$ cat config.mk
export PLATFORM = asap7
export DESIGN_NAME = rgb_pwm_decoder
export DESIGN_NICKNAME = d
export VERILOG_FILES = /design/src/rtl/rgb_pkg.sv /design/src/rtl/pwm_duty_meter.sv /design/src/rtl/rgb_pwm_decoder.sv
export SDC_FILE = /design/constraint.sdc
export NUM_CORES = 1
export LEC_CHECK = 0
export ABC_CLOCK_PERIOD_IN_PS = 365
export BUFFER_PORTS_ARGS = -buffer_cell BUFx4_ASAP7_75t_R
export CELL_PAD_IN_SITES_DETAIL_PLACEMENT = 1
export CELL_PAD_IN_SITES_GLOBAL_PLACEMENT = 2
export CORE_UTILIZATION = 35
export CORNER = TC
export CTS_BUF_LIST = BUFx4_ASAP7_75t_R BUFx8_ASAP7_75t_R
export CTS_CLUSTER_DIAMETER = 25
export DETAILED_ROUTE_END_ITERATION = 10
export PLACE_DENSITY_LB_ADDON = 0.08
export SYNTH_ARGS = -nofsm -noshare
export SYNTH_HDL_FRONTEND = slang
export SYNTH_SLANG_ARGS = --single-unit
export TNS_END_PERCENT = 50
$ cat constraint.sdc
# times in ps, capacitances in fF
create_clock -name clk -period 365 [get_ports clk]
set_input_delay 73 -clock clk [delete_from_list [all_inputs] [get_ports clk]]
set_output_delay 73 -clock clk [all_outputs]
set_load 1 [all_outputs]
$ cat src/rtl/rgb_pkg.sv
// Shared definitions for the RGB PWM encoder/decoder pair: default widths and decoder FSM states.
package rgb_pkg;
  localparam int PWM_W_DEF  = 8;
  localparam int PERIOD_DEF = 256;

  typedef enum logic {
    ST_FLUSH = 1'b0,
    ST_RUN   = 1'b1
  } state_t;
endpackage

$ cat src/rtl/pwm_duty_meter.sv
// One PWM channel: input synchronizer plus a high-cycle counter that yields a saturated duty
// value on the cycle the shared window counter wraps.
module pwm_duty_meter
  import rgb_pkg::*;
#(
  parameter int PWM_W       = PWM_W_DEF,
  parameter int SYNC_STAGES = 2
) (
  input  logic             clk,
  input  logic             rst,
  input  logic             pwm,
  input  logic             win_wrap,
  output logic [PWM_W-1:0] result
);

  logic [SYNC_STAGES-1:0] sync;
  logic                   bit_s;
  logic [PWM_W:0]         cnt;
  logic [PWM_W:0]         sum;

  function automatic logic [PWM_W-1:0] saturate(input logic [PWM_W:0] v);
    return v[PWM_W] ? {PWM_W{1'b1}} : v[PWM_W-1:0];
  endfunction

  assign bit_s  = sync[SYNC_STAGES-1];
  assign sum    = cnt + {{PWM_W{1'b0}}, bit_s};
  assign result = saturate(sum);

  always_ff @(posedge clk or negedge rst) begin
    if (!rst) begin
      sync <= '0;
    end else begin
      sync <= {sync[SYNC_STAGES-2:0], pwm};
    end
  end

  // Once the overflow bit is set the count sticks, so long windows still saturate cleanly.
  always_ff @(posedge clk or negedge rst) begin
    if (!rst) begin
      cnt <= '0;
    end else if (win_wrap) begin
      cnt <= '0;
    end else if (!cnt[PWM_W]) begin
      cnt <= sum;
    end
  end

endmodule

$ cat src/rtl/rgb_pwm_decoder.sv
// Recovers the 8-bit duty of three PWM lines by counting high cycles over a free-running
// PERIOD-cycle window; flags stable when two consecutive decoded triplets match.
module rgb_pwm_decoder
  import rgb_pkg::*;
#(
  parameter int PWM_W       = PWM_W_DEF,
  parameter int PERIOD      = PERIOD_DEF,
  parameter int SYNC_STAGES = 2
) (
  input  logic             clk,
  input  logic             rst,
  input  logic             rin,
  input  logic             gin,
  input  logic             bin,
  output logic [PWM_W-1:0] rout,
  output logic [PWM_W-1:0] gout,
  output logic [PWM_W-1:0] bout,
  output logic             valid,
  output logic             stable
);

  localparam int WIN_W = (PERIOD > 1) ? $clog2(PERIOD) : 1;

  logic [WIN_W-1:0] win;
  logic             win_wrap;
  logic [PWM_W-1:0] res_r, res_g, res_b;
  state_t           state, state_nx;
  logic             load;

  assign win_wrap = (win == WIN_W'(PERIOD - 1));

  // No alignment to PWM edges is needed: any full window of a periodic signal has the same count.
  always_ff @(posedge clk or negedge rst) begin
    if (!rst) begin
      win <= '0;
    end else begin
      win <= win_wrap ? '0 : win + 1'b1;
    end
  end

  pwm_duty_meter #(.PWM_W(PWM_W), .SYNC_STAGES(SYNC_STAGES)) u_meter_r (
    .clk(clk), .rst(rst), .pwm(rin), .win_wrap(win_wrap), .result(res_r)
  );
  pwm_duty_meter #(.PWM_W(PWM_W), .SYNC_STAGES(SYNC_STAGES)) u_meter_g (
    .clk(clk), .rst(rst), .pwm(gin), .win_wrap(win_wrap), .result(res_g)
  );
  pwm_duty_meter #(.PWM_W(PWM_W), .SYNC_STAGES(SYNC_STAGES)) u_meter_b (
    .clk(clk), .rst(rst), .pwm(bin), .win_wrap(win_wrap), .result(res_b)
  );

  always_ff @(posedge clk or negedge rst) begin
    if (!rst) begin
      state <= ST_FLUSH;
    end else begin
      state <= state_nx;
    end
  end

  // The first window after reset holds synchronizer fill and is thrown away.
  always_comb begin
    state_nx = state;
    load     = 1'b0;
    if (state == ST_FLUSH) begin
      if (win_wrap) begin
        state_nx = ST_RUN;
      end
    end else begin
      load = win_wrap;
    end
  end

  always_ff @(posedge clk or negedge rst) begin
    if (!rst) begin
      rout   <= '0;
      gout   <= '0;
      bout   <= '0;
      valid  <= 1'b0;
      stable <= 1'b0;
    end else begin
      valid <= load;
      if (load) begin
        rout   <= res_r;
        gout   <= res_g;
        bout   <= res_b;
        stable <= ({res_r, res_g, res_b} == {rout, gout, bout});
      end
    end
  end

endmodule

Word-level counts from Yosys, hierarchy flattened. Index checks and enable logic that the tools add are counted.

Muxes and demuxes: 13. Add/subtract/negate cells: 4. Eq/ne operators: 5.

Operator list (count): $mux 9 (6); $mux 8 (4); $add 9x1->9 (3); $eq 24x24->1 (1); $add 8x1->8 const B (1); $eq 8x8->1 const B (1); $ne 2x2->1 const B (3); $mux 1 (3).

Logic and storage cells: 38. Output and inout port bits: 26. Register bits: 68.

Logic depth before layout (Yosys ltp). Gate-level depths: netlist (run 1).

Depth in word-level cells: 3. Mapped depth: 9.

By module. Synthesis (run 1) repeated with hierarchy kept, for this count alone.

Cells, all modules: 401. Area, all modules: 59.457 sq um.

By module, submodules not included: pwm_duty_meter (times used 3, sequential area each 4.170 sq um, area an instance 10.950 sq um, cells each 78); rgb_pwm_decoder (times used 1, sequential area each 13.268 sq um, area an instance 26.608 sq um, cells each 167).

Worst setup path before layout (run 1). OpenSTA, ideal clock, no wires.

Path type: flip-flop to flip-flop. From: register u_meter_g.cnt[0]. To: register stable. Clock period less this slack: 377.0 ps. Arrival time: 358.0 ps. Slack: -12.0 ps. Buffers on the path: 0. Setup time: 19.0 ps. Stages on the path, launching flop included: 8. Path through: DFFASRHQNx1 OR5x1 OR3x2 AO22x1 XNOR2x2 AND5x1 AND5x2 AO31x2.

Word-level cells in the longest chain between the ends: 3.

RTL lines: start: declaration (RTL line pwm_duty_meter.sv:18) `logic [PWM_W:0] cnt;`; start signal: assignment (RTL line pwm_duty_meter.sv:44) `cnt <= sum;`; $add 9x1->9 (RTL line pwm_duty_meter.sv:26) `assign sum = cnt + {{PWM_W{1'b0}}, bit_s};`; $mux 8 (RTL line pwm_duty_meter.sv:22) `return v[PWM_W] ? {PWM_W{1'b1}} : v[PWM_W-1:0];`; $eq 24x24->1 (RTL line rgb_pwm_decoder.sv:85) `stable <= ({res_r, res_g, res_b} == {rout, gout, bout});`; end signal: assignment (RTL line rgb_pwm_decoder.sv:85); end: declaration (RTL line rgb_pwm_decoder.sv:19) `output logic stable`.

No other way between the ends. A chain may end at the register's enable or synchronous reset.

Worst setup path after layout (run 1).
From: register u_meter_g.sync[1]. To: register stable.

Word-level cells in the longest chain between the ends: 3.

RTL lines: start: declaration (RTL line pwm_duty_meter.sv:16) `logic [SYNC_STAGES-1:0] sync;`; start signal: assignment (RTL line pwm_duty_meter.sv:33) `sync <= {sync[SYNC_STAGES-2:0], pwm};`; $add 9x1->9 (RTL line pwm_duty_meter.sv:26); $mux 8 (RTL line pwm_duty_meter.sv:22); $eq 24x24->1 (RTL line rgb_pwm_decoder.sv:85).

No other way between the ends.

==> parameters.txt, run 1 <==
Parameter                              Value

Run status
  Run status ... finished clean

Critical path
  Critical Path RT ... 412 ps
  Type of destination of the critical path ... flip-flop
  Critical register-to-register path startpoint ... u_meter_g.sync[1]
  Worst setup startpoint ... u_meter_g.sync[1]
  Critical path launch point type ... flip-flop
  Data arrival time of the critical path ... 409 ps
  Critical path class ... flip-flop to flip-flop
  Highest net fanout along the worst path ... 7

Timing
  Setup repair after global routing missed its margin ... true
  Post-Route Setup TNS ... 0 ps
  Number of max-slew violations in the final report ... 0
  Final Cycle Share ... 0.990
  Fin crit period ... 361 ps
  Highest clock rate ... 2.77 GHz
  Setup-violating endpoint count in the final report ... 0
  Worst-case clock skew ... 4.89 ps
  Pin slew with the least headroom to its limit ... 184 ps
  Final hold viol count ... 0
  Max-slew headroom at the worst pin ... 0.424

Die
  Core Footprint ... 176 um^2
  Overall die height ... 15.3 um
  Width of the die ... 15.3 um
  Count of pins on the block boundary ... 31
  Area of the die ... 235 um^2
  Starting density of the core ... 0.355
  Row Count ... 49

Routing
  DRC viols ... 0
  Routed len/inst ... 2.10 um
  1st-pass router iterations ... 4
  DR vias/cell ... 6.78
  Via count of the routed design ... 4526
  Detail Route Antenna Nets ... 0
  Overall routed net length ... 1400 um
  Iteration-0 DRC Markers ... 54

Place
  Number of I/O port buffers ... 30
  Post-detail-place hpwl ... 1050 um
  Area post-placement ... 73.1 um^2
  Final Wtd Congestion ... 0.544

Layout
  Synth-to-Final Area Change ... 20.1%
  Net count reported at finish ... 570
  Area of combinational cells with multiple inputs ... 32.6 um^2
  Fill cell instance count of the final layout ... 1115
  Storage cell area ... 25.8 um^2
  Number of antenna repair diodes ... 0
  Final non-filler cell area ... 74.8 um^2
  Share of the core filled with cells in the final layout ... 0.426
  Fraction of final layout cells with drive strength greater than 1 ... 0.353
  Highest-count cells in the layout ignoring fill and taps ... DFFASRHQNx1, TIEHIx1, BUFx3

GRT
  Via count of the first global-routing pass ... 4426
  Global-route usage over all layers ... 0.0768
  Global-route wire length before repair ... 2250 um
  Global route overflow ... 0
  Largest net degree at the start of global routing ... 69

Power
  Switching component of the power ... 0.283 mW
  Cell-internal power ... 0.452 mW
  Overall power of the completed layout ... 0.735 mW
  Static Leakage ... 62.3 nW
  Worst vdd rail ir drop ... 2.16 mV
  Power per cell area ... 9830 nW/um^2
  Sequential fraction of design power ... 0.305
  Fraction of power consumed by the clock network ... 0.209
  Sw Ratio ... 0.385
  Combinational power share ... 0.486

Yosys
  Area of the mapped netlist ... 62.3 um^2
  Dominant cell type by area after synthesis ... DFFASRHQNx1
  Largest cells by area after synthesis ... DFFASRHQNx1, OR3x1, XNOR2x2
  Count of state elements after synthesis ... 68
  Top-area cell type share of the netlist area ... 0.414
  Mean post-synth cell area ... 0.143 um^2
  Total number of yosys warnings ... 1
  Cells after Synth ... 435
  Sequential share of the synthesized area ... 0.414
  Post-synth cell types ... 40

CTS
  Master cell of the clock root buffer ... BUFx4
  # Post-CTS Setup Buffers ... 0
  Count of H-tree levels built during CTS ... 3
  Count of clock tree sinks ... 68
  Worst-skew pair later-pin latency ... 66 ps
  Clock tree from TritonCTS ... done
  Buffer depth of the longest clock path ... 2
  Post-cts hold buffer count ... 0
  Clock transition at the register clock pins on the worst setup and hold paths after CTS ... 27 ps
  Number of buffers created by CTS ... 9

Hold path
  Worst hold path startpoint ... rin
  Path type of the worst min-delay path ... input pin to flip-flop

Job
  Number of maximum-capacitance constraint violations ... 0
==> critical path, cell delays in order (launching register included) <==
cell	delay, ps
DFFASRHQNx1	68
OR5x1	55
OR3x2	49
XNOR2x1	34
OA211x2	38
AND5x1	42
AND5x2	35
AO31x2	21
==> through the flow <==
step           setup WS [ps]  instances  hold WS (ps)
2_1_floorplan         -0.145        502          46.6
3_3_place_gp            13.9        652          46.9
3_5_place_dp            10.9        652          47.6
4_1_cts                 3.49        668          8.78
5_1_grt                -4.04        668          4.87
6_report                3.71        668          11.4
==> worst paths after layout <==
kind                            depth (start not counted)                end  slack [ps]
min in group asynchronous                               1   u_meter_g.cnt[1]          33
worst min-delay path                                    1  u_meter_r.sync[0]          11
worst max-delay path                                    7             stable           4
worst max register to register                          7             stable           4
worst min register to register                          1  u_meter_g.sync[1]          46
max in group asynchronous                               1             stable         280
==> flip-flops by register name, indices dropped and copies added (netlist names) <==
signal	flops
bout	8
u_meter_g.cnt	9
u_meter_r.cnt	9
gout	8
u_meter_r.sync	2
win	8
u_meter_b.sync	2
stable	1
state	1
u_meter_b.cnt	9
u_meter_g.sync	2
rout	8
valid	1
==> power by group through the flow <==
stage | registers [mW] | logic [mW] | clock network (mW)
floorplan | 0.243 | 0.272 | 0
global route | 0.227 | 0.374 | 0.165
finish | 0.224 | 0.357 | 0.154
global placement | 0.229 | 0.355 | 0
CTS | 0.225 | 0.359 | 0.158
detailed placement | 0.229 | 0.358 | 0
==> synthesized netlist by cell type (all sizes together) <==
cell type,number
AND2,18
AND3,26
AND4,7
AND5,6
AO21,17
AO22,3
AO221,2
AO31,1
AO32,5
AOI21,20
AOI211,2
AOI22,1
BUF,23
DFFASRHQN,68
INV,43
NAND2,25
NOR2,13
NOR3,1
OA21,19
OA211,15
OA22,1
OA221,1
OAI21,14
OAI22,1
OR2,14
OR3,38
OR4,11
OR5,3
TIEHI,1
XNOR2,24
XOR2,12
==> per-layer routing <==
layer	track usage	wire length, um	part of all wire
M6	0	0	0
M7	0	0	0
M3	0.158	712	0.51
M5	0.0234	30	0.021
M4	0.0136	61	0.043
M2	0.179	599	0.43
==> area by class of cell <==
cell class	count	area share
tie cells	68	0.0398
well taps	98	0.0382
multi-input cells	300	0.436
clock inverters	6	0.00799
repair buffers	75	0.0943
flip-flops and latches	68	0.345
inverters	43	0.0257
clock buffers	10	0.0136
==> what timing repair did <==
item                                   4_1_cts  5_1_grt
endpoints found under the hold margin        0        0
setup endpoints to repair                    0        8
resized for setup                            0        3
==> logic make-up (layout without fill, tap and decap cells) <==
kind of cell / Yosys count / after routing / synth area share
XOR/XNOR: 36 / 36 / 0.0938
other: 1 / 68 / 0.000702
AO/OA/AOI/OAI: 102 / 102 / 0.187
AND/OR/NAND/NOR: 162 / 162 / 0.241
buffers and inverters: 66 / 134 / 0.0632
flip-flops: 68 / 68 / 0.414
No activity file was read; power rests on OpenSTA's default activity.
==> run 2, diff against run 1 <==
- ABC_CLOCK_PERIOD_IN_PS: 365 -> 382
- clock period: 365 -> 382 ps (I/O delays scaled with it)
==> run 2 against run 1 <==
Wire length decreased by 3.8%. Maximum frequency shrank 3.1%. Clock power is 9.7% lower. Total power decreased by 7.2%. Global-route usage down 0.26 points. Critical path depth grew 1. Via count is 1.8% lower. Core utilization fell by 0.38 points. Combinational power decreased by 10%. Sequential share of layout area increased by 0.31 points. Critical path type unchanged. Critical endpoint unchanged. Largest cell class unchanged. Largest power group unchanged.
==> parameters.txt, run 2 (synthesis results as in run 1) <==
Parameter                              Value

Power
  Power per cell area ... 9210 nW/um^2
  Fraction of power consumed by the clock network ... 0.204
  Combinational power share ... 0.470
  Static Leakage ... 61.3 nW
  Worst vdd rail ir drop ... 2.26 mV
  Switching component of the power ... 0.259 mW
  Cell-internal power ... 0.424 mW
  Sequential fraction of design power ... 0.326
  Sw Ratio ... 0.379

Timing
  Max-slew headroom at the worst pin ... 0.427
  Worst-case clock skew ... 4.65 ps
  WHS ... 17.5 ps
  Post-Route Setup TNS ... 0 ps
  Worst path setup slack after routing ... 9.17 ps
  Fin crit period ... 373 ps
  Pin slew with the least headroom to its limit ... 183 ps
  Final Cycle Share ... 0.976
  Final hold viol count ... 0
  Number of max-slew violations in the final report ... 0
  Highest clock rate ... 2.68 GHz
  Setup repair after global routing missed its margin ... false
  Setup-violating endpoint count in the final report ... 0

Layout
  Highest-count cells in the layout ignoring fill and taps ... DFFASRHQNx1, TIEHIx1, INVx1
  Synth-to-Final Area Change ... 19.0%
  Number of antenna repair diodes ... 0
  Post-route non-filler standard cell count ... 661
  Final non-filler cell area ... 74.1 um^2
  Net count reported at finish ... 563
  Top flop regs ... u_meter_b.cnt: 9 flops, u_meter_g.cnt: 9 flops, u_meter_r.cnt: 9 flops
  Fraction of final layout cells with drive strength greater than 1 ... 0.339

Critical path
  Critical path launch point type ... flip-flop
  Data arrival time of the critical path ... 420 ps
  Critical Path, Cell by Cell ... OR5x1 -> BUFx3 -> OR3x1 -> AND2x2 -> AO221x1 -> NOR3x1 -> AND5x1 -> AO31x2
  Slowest cell on the critical path ... DFFASRHQNx1
  Worst setup startpoint ... u_meter_g.cnt[2]
  Critical Path RT ... 429 ps
  Worst reg2reg path depth ... 8
  Critical register-to-register path startpoint ... u_meter_g.cnt[2]
  Type of destination of the critical path ... flip-flop
  Critical path class ... flip-flop to flip-flop
  Highest net fanout along the worst path ... 5
  Longest individual stage delay on the worst path ... 75 ps

GRT
  M3 demand-to-capacity share in global routing ... 0.145
  Global-route wire length before repair ... 2160 um
  Global-route usage over all layers ... 0.0742
  Global routing usage on M4 ... 0.0194
  Largest net degree at the start of global routing ... 69
  Via count of the first global-routing pass ... 4162
  Global route overflow ... 0
  M2 Usage GRT ... 0.180
  Peak-usage layer in the global routing report ... M2

CTS
  Worst-skew pair later-pin latency ... 64 ps
  Clock transition at the register clock pins on the worst setup and hold paths after CTS ... 24 ps
  Master cell of the clock root buffer ... BUFx4
  Number of buffers created by CTS ... 9
  Post-cts hold buffer count ... 0
  Cts repair resizes ... 0
  # Post-CTS Setup Buffers ... 0
  Buffer depth of the longest clock path ... 2
  Count of clock tree sinks ... 68
  Clock tree from TritonCTS ... done
  Count of H-tree levels built during CTS ... 3

Die
  Area of the die ... 235 um^2
  Row Count ... 49
  Count of pins on the block boundary ... 31
  Core Footprint ... 176 um^2
  Width of the die ... 15.3 um
  Starting density of the core ... 0.355
  Overall die height ... 15.3 um

Routing
  Detail Route Antenna Nets ... 0
  DRC viols ... 0
  Via count of the routed design ... 4444
  M3 wire length ... 663 um
  Overall routed net length ... 1350 um
  M4 wire len ... 73 um
  1st-pass router iterations ... 4
  DR vias/cell ... 6.72
  Routed len/inst ... 2.04 um
  M2 layer wirelength in the final routing ... 589 um
  Iteration-0 DRC Markers ... 125

Place
  Total instance count after detailed placement ... 644
  Post-placement worst setup slack ... 11.2 ps
  Final Wtd Congestion ... 0.534
  Post-detail-place hpwl ... 1010 um
  Number of I/O port buffers ... 30
  Area post-placement ... 72.5 um^2

Run status
  Run status ... finished clean

Hold path
  Path type of the worst min-delay path ... input pin to flip-flop
  Worst hold path startpoint ... rin
  Min-Delay Path Depth ... 1

Job
  Number of maximum-capacitance constraint violations ... 0
-- run 2: final timing paths --
kind	to	slack [ps]
setup / recovery	stable	9
hold / removal	u_meter_r.sync[0]	17
setup reg to reg	stable	9
hold reg to reg	u_meter_g.sync[1]	45
max in group asynchronous	bout[4]	294
min in group asynchronous	u_meter_g.cnt[1]	40
-- run 2: critical path: cells and delay by family, from the launching register on --
kind / cells / cell delay, ps
flip-flops: 1 / 75
buffers and inverters: 1 / 26
AO/OA/AOI/OAI: 2 / 59
AND/OR/NAND/NOR: 5 / 195
-- run 2: final cells by class --
class / instances / area, um^2
multi-input cells: 300 / 32.6
tie cells: 68 / 2.97
repair buffers: 68 / 6.50
fillers: 1113 / 102
inverters: 43 / 1.91
clock inverters: 6 / 0.467
flip-flops and latches: 68 / 25.8
clock buffers: 10 / 1.09
well taps: 98 / 2.86
-- run 2: power by group through the flow --
stage	logic [mW]	clock network (mW)	registers [mW]
after global placement	0.319	0	0.227
after global routing	0.337	0.151	0.225
after detailed placement	0.321	0	0.227
after floorplan	0.260	0	0.232
after CTS	0.322	0.144	0.223
final	0.321	0.139	0.222
-- run 2: per-layer routing --
layer / vias to the layer above / part of all wire
M1: 1682 / -
M3: 155 / 0.49
M6: 0 / 0
M4: 28 / 0.054
M2: 2579 / 0.44
M7: - / 0
M5: 0 / 0.017
-- run 2: through the flow --
stage	total power [mW]	utilization
6_report	0.683	0.422
4_1_cts	0.689	0.421
3_5_place_dp	0.548	0.412
5_1_grt	0.714	0.422
3_3_place_gp	0.546	0.412
2_1_floorplan	0.491	-
==> run 3, diff against run 2 <==
- CORE_UTILIZATION: 35 -> 40
- TNS_END_PERCENT: 50 -> 30
==> run 3 against run 2 <==
Register-to-register slack gained 3 ps. Global-route usage grew 0.57 points. Clock-buffer cell count grew 1. Setup slack gained 3.5 ps. Wire length shrank 1.9%. Clock skew grew 0.35 ps. Sequential power shrank 2%. Final area shrank 0.45%. Final cell count shrank 1.5%. Total power grew 2.5%. First-iteration DRC count shrank 24%. Critical path type unchanged. Highest routed layer unchanged.
==> parameters.txt, run 3 (synthesis results as in run 1) <==
Parameter                              Value

Run status
  Run status ... finished clean

Die
  Core Footprint ... 151 um^2
  Width of the die ... 14.5 um
  Count of pins on the block boundary ... 31
  Row Count ... 45
  Area of the die ... 210 um^2
  Overall die height ... 14.5 um
  Starting density of the core ... 0.413

Routing
  M3 wire length ... 659 um
  M4 wire len ... 64 um
  Overall routed net length ... 1320 um
  Iteration-0 DRC Markers ... 95
  1st-pass router iterations ... 3
  Highest Signal Layer ... M5
  M2 layer wirelength in the final routing ... 565 um
  Detail Route Antenna Nets ... 0
  Via count of the routed design ... 4482
  Routed len/inst ... 2.03 um
  DR vias/cell ... 6.88
  DRC viols ... 0

Timing
  Final Cycle Share ... 0.967
  Worst-case clock skew ... 5.00 ps
  Post-Route Setup TNS ... 0 ps
  Worst path setup slack after routing ... 12.6 ps
  Fin crit period ... 369 ps
  Max-slew headroom at the worst pin ... 0.444
  Setup repair after global routing missed its margin ... false
  Setup-violating endpoint count in the final report ... 0
  Number of max-slew violations in the final report ... 0
  Pin slew with the least headroom to its limit ... 178 ps
  Final hold viol count ... 0
  Highest clock rate ... 2.71 GHz

Layout
  Synth-to-Final Area Change ... 18.4%
  Net count reported at finish ... 561
  Fraction of final layout cells with drive strength greater than 1 ... 0.337
  Storage cell area ... 25.8 um^2
  Top flop regs ... u_meter_b.cnt: 9 flops, u_meter_g.cnt: 9 flops, u_meter_r.cnt: 9 flops
  Number of antenna repair diodes ... 0
  Share of the core filled with cells in the final layout ... 0.489
  Fill cell instance count of the final layout ... 1013
  Highest-count cells in the layout ignoring fill and taps ... DFFASRHQNx1, TIEHIx1, INVx1
  Area of combinational cells with multiple inputs ... 32.6 um^2

GRT
  Via count of the first global-routing pass ... 4258
  Largest net degree at the start of global routing ... 69
  Global-route wire length before repair ... 2150 um
  Global-route usage over all layers ... 0.0798
  Global route overflow ... 0

Critical path
  Type of destination of the critical path ... flip-flop
  Data arrival time of the critical path ... 416 ps
  Critical path class ... flip-flop to flip-flop
  Highest net fanout along the worst path ... 7
  Critical path launch point type ... flip-flop
  R2R setup slack ... 13 ps
  Critical Path RT ... 429 ps

CTS
  Count of H-tree levels built during CTS ... 3
  Clock transition at the register clock pins on the worst setup and hold paths after CTS ... 25 ps
  Buffer depth of the longest clock path ... 2
  Clock tree from TritonCTS ... done
  Post-cts hold buffer count ... 0
  Number of buffers created by CTS ... 9
  Master cell of the clock root buffer ... BUFx4
  Worst-skew pair later-pin latency ... 65 ps
  Cts repair resizes ... 0
  Count of clock tree sinks ... 68

Place
  Post-placement worst setup slack ... 17.4 ps
  Post-detail-place hpwl ... 978 um
  Number of I/O port buffers ... 30
  Final Wtd Congestion ... 0.520

Power
  Sw Ratio ... 0.372
  Sequential fraction of design power ... 0.311
  Switching component of the power ... 0.260 mW
  Fraction of power consumed by the clock network ... 0.211
  Combinational power share ... 0.478
  Static Leakage ... 60.5 nW
  Worst vdd rail ir drop ... 2.18 mV
  Cell-internal power ... 0.440 mW
  Power per cell area ... 9480 nW/um^2

Hold path
  Path type of the worst min-delay path ... input pin to flip-flop

Job
  Number of maximum-capacitance constraint violations ... 0
[run 3: cell types whose count changed in the layout (fill, tap and decap cells not counted), sizes merged]
| cell | change |
|---|---|
| BUF | -1 |
| INV | -1 |
[run 3: what timing repair did]
action / in CTS / in global routing
hold endpoints to repair: 0 / 0
setup buffers: 0 / 2
setup endpoints to repair: 0 / 1
[run 3: path summary, 6_finish.rpt]
path	startpoint	to	cells past startpoint
worst min register to register	u_meter_g.sync[0]	u_meter_g.sync[1]	1
min in group asynchronous	rst	u_meter_r.sync[0]	1
max in group asynchronous	rst	bout[7]	1
worst max-delay path	u_meter_g.cnt[2]	stable	7
worst min-delay path	rin	u_meter_r.sync[0]	1
worst max register to register	u_meter_g.cnt[2]	stable	7
[run 3: final cells by class]
cell class,count,share of cell area
multi-input combinational,300,0.441
clock inverter,5,0.00573
tap,90,0.0356
clock buffer,11,0.0172
inverter,43,0.0259
tie,68,0.0403
sequential,68,0.349
timing repair buffer,66,0.0849
[run 3: per-stage QoR]
step / hold WS [ps] / area (um^2) / cells / power (mW)
4_1_cts: 14.9 / 73.6 / 649 / 0.700
3_3_place_gp: 46.7 / 71.9 / 633 / 0.550
2_1_floorplan: 46.6 / 65.2 / 502 / 0.491
5_1_grt: 11.4 / 73.8 / 651 / 0.729
3_5_place_dp: 47.4 / 71.9 / 633 / 0.552
6_report: 17.3 / 73.8 / 651 / 0.700
[run 3: power by group through the flow]
stage	combinational (mW)	clock, mW	sequential (mW)
6_report	0.335	0.148	0.218
5_1_grt	0.351	0.157	0.220
4_1_cts	0.330	0.151	0.218
3_5_place_dp	0.329	0	0.223
3_3_place_gp	0.328	0	0.222
2_1_floorplan	0.260	0	0.232
[run 3: metal layers]
metal,up-vias,track usage
M1,1677,-
M2,2605,0.188
M3,166,0.159
M4,34,0.0175
M5,0,0.0246
M6,0,0
M7,-,0
[run 3: worst max-delay path, stage by stage, from the launching register on]
cell         delay (ps)
DFFASRHQNx1          72
OR5x1                54
OR3x2                50
XNOR2x1              33
OA211x2              37
AND5x1               41
AND5x2               41
AO31x2               21
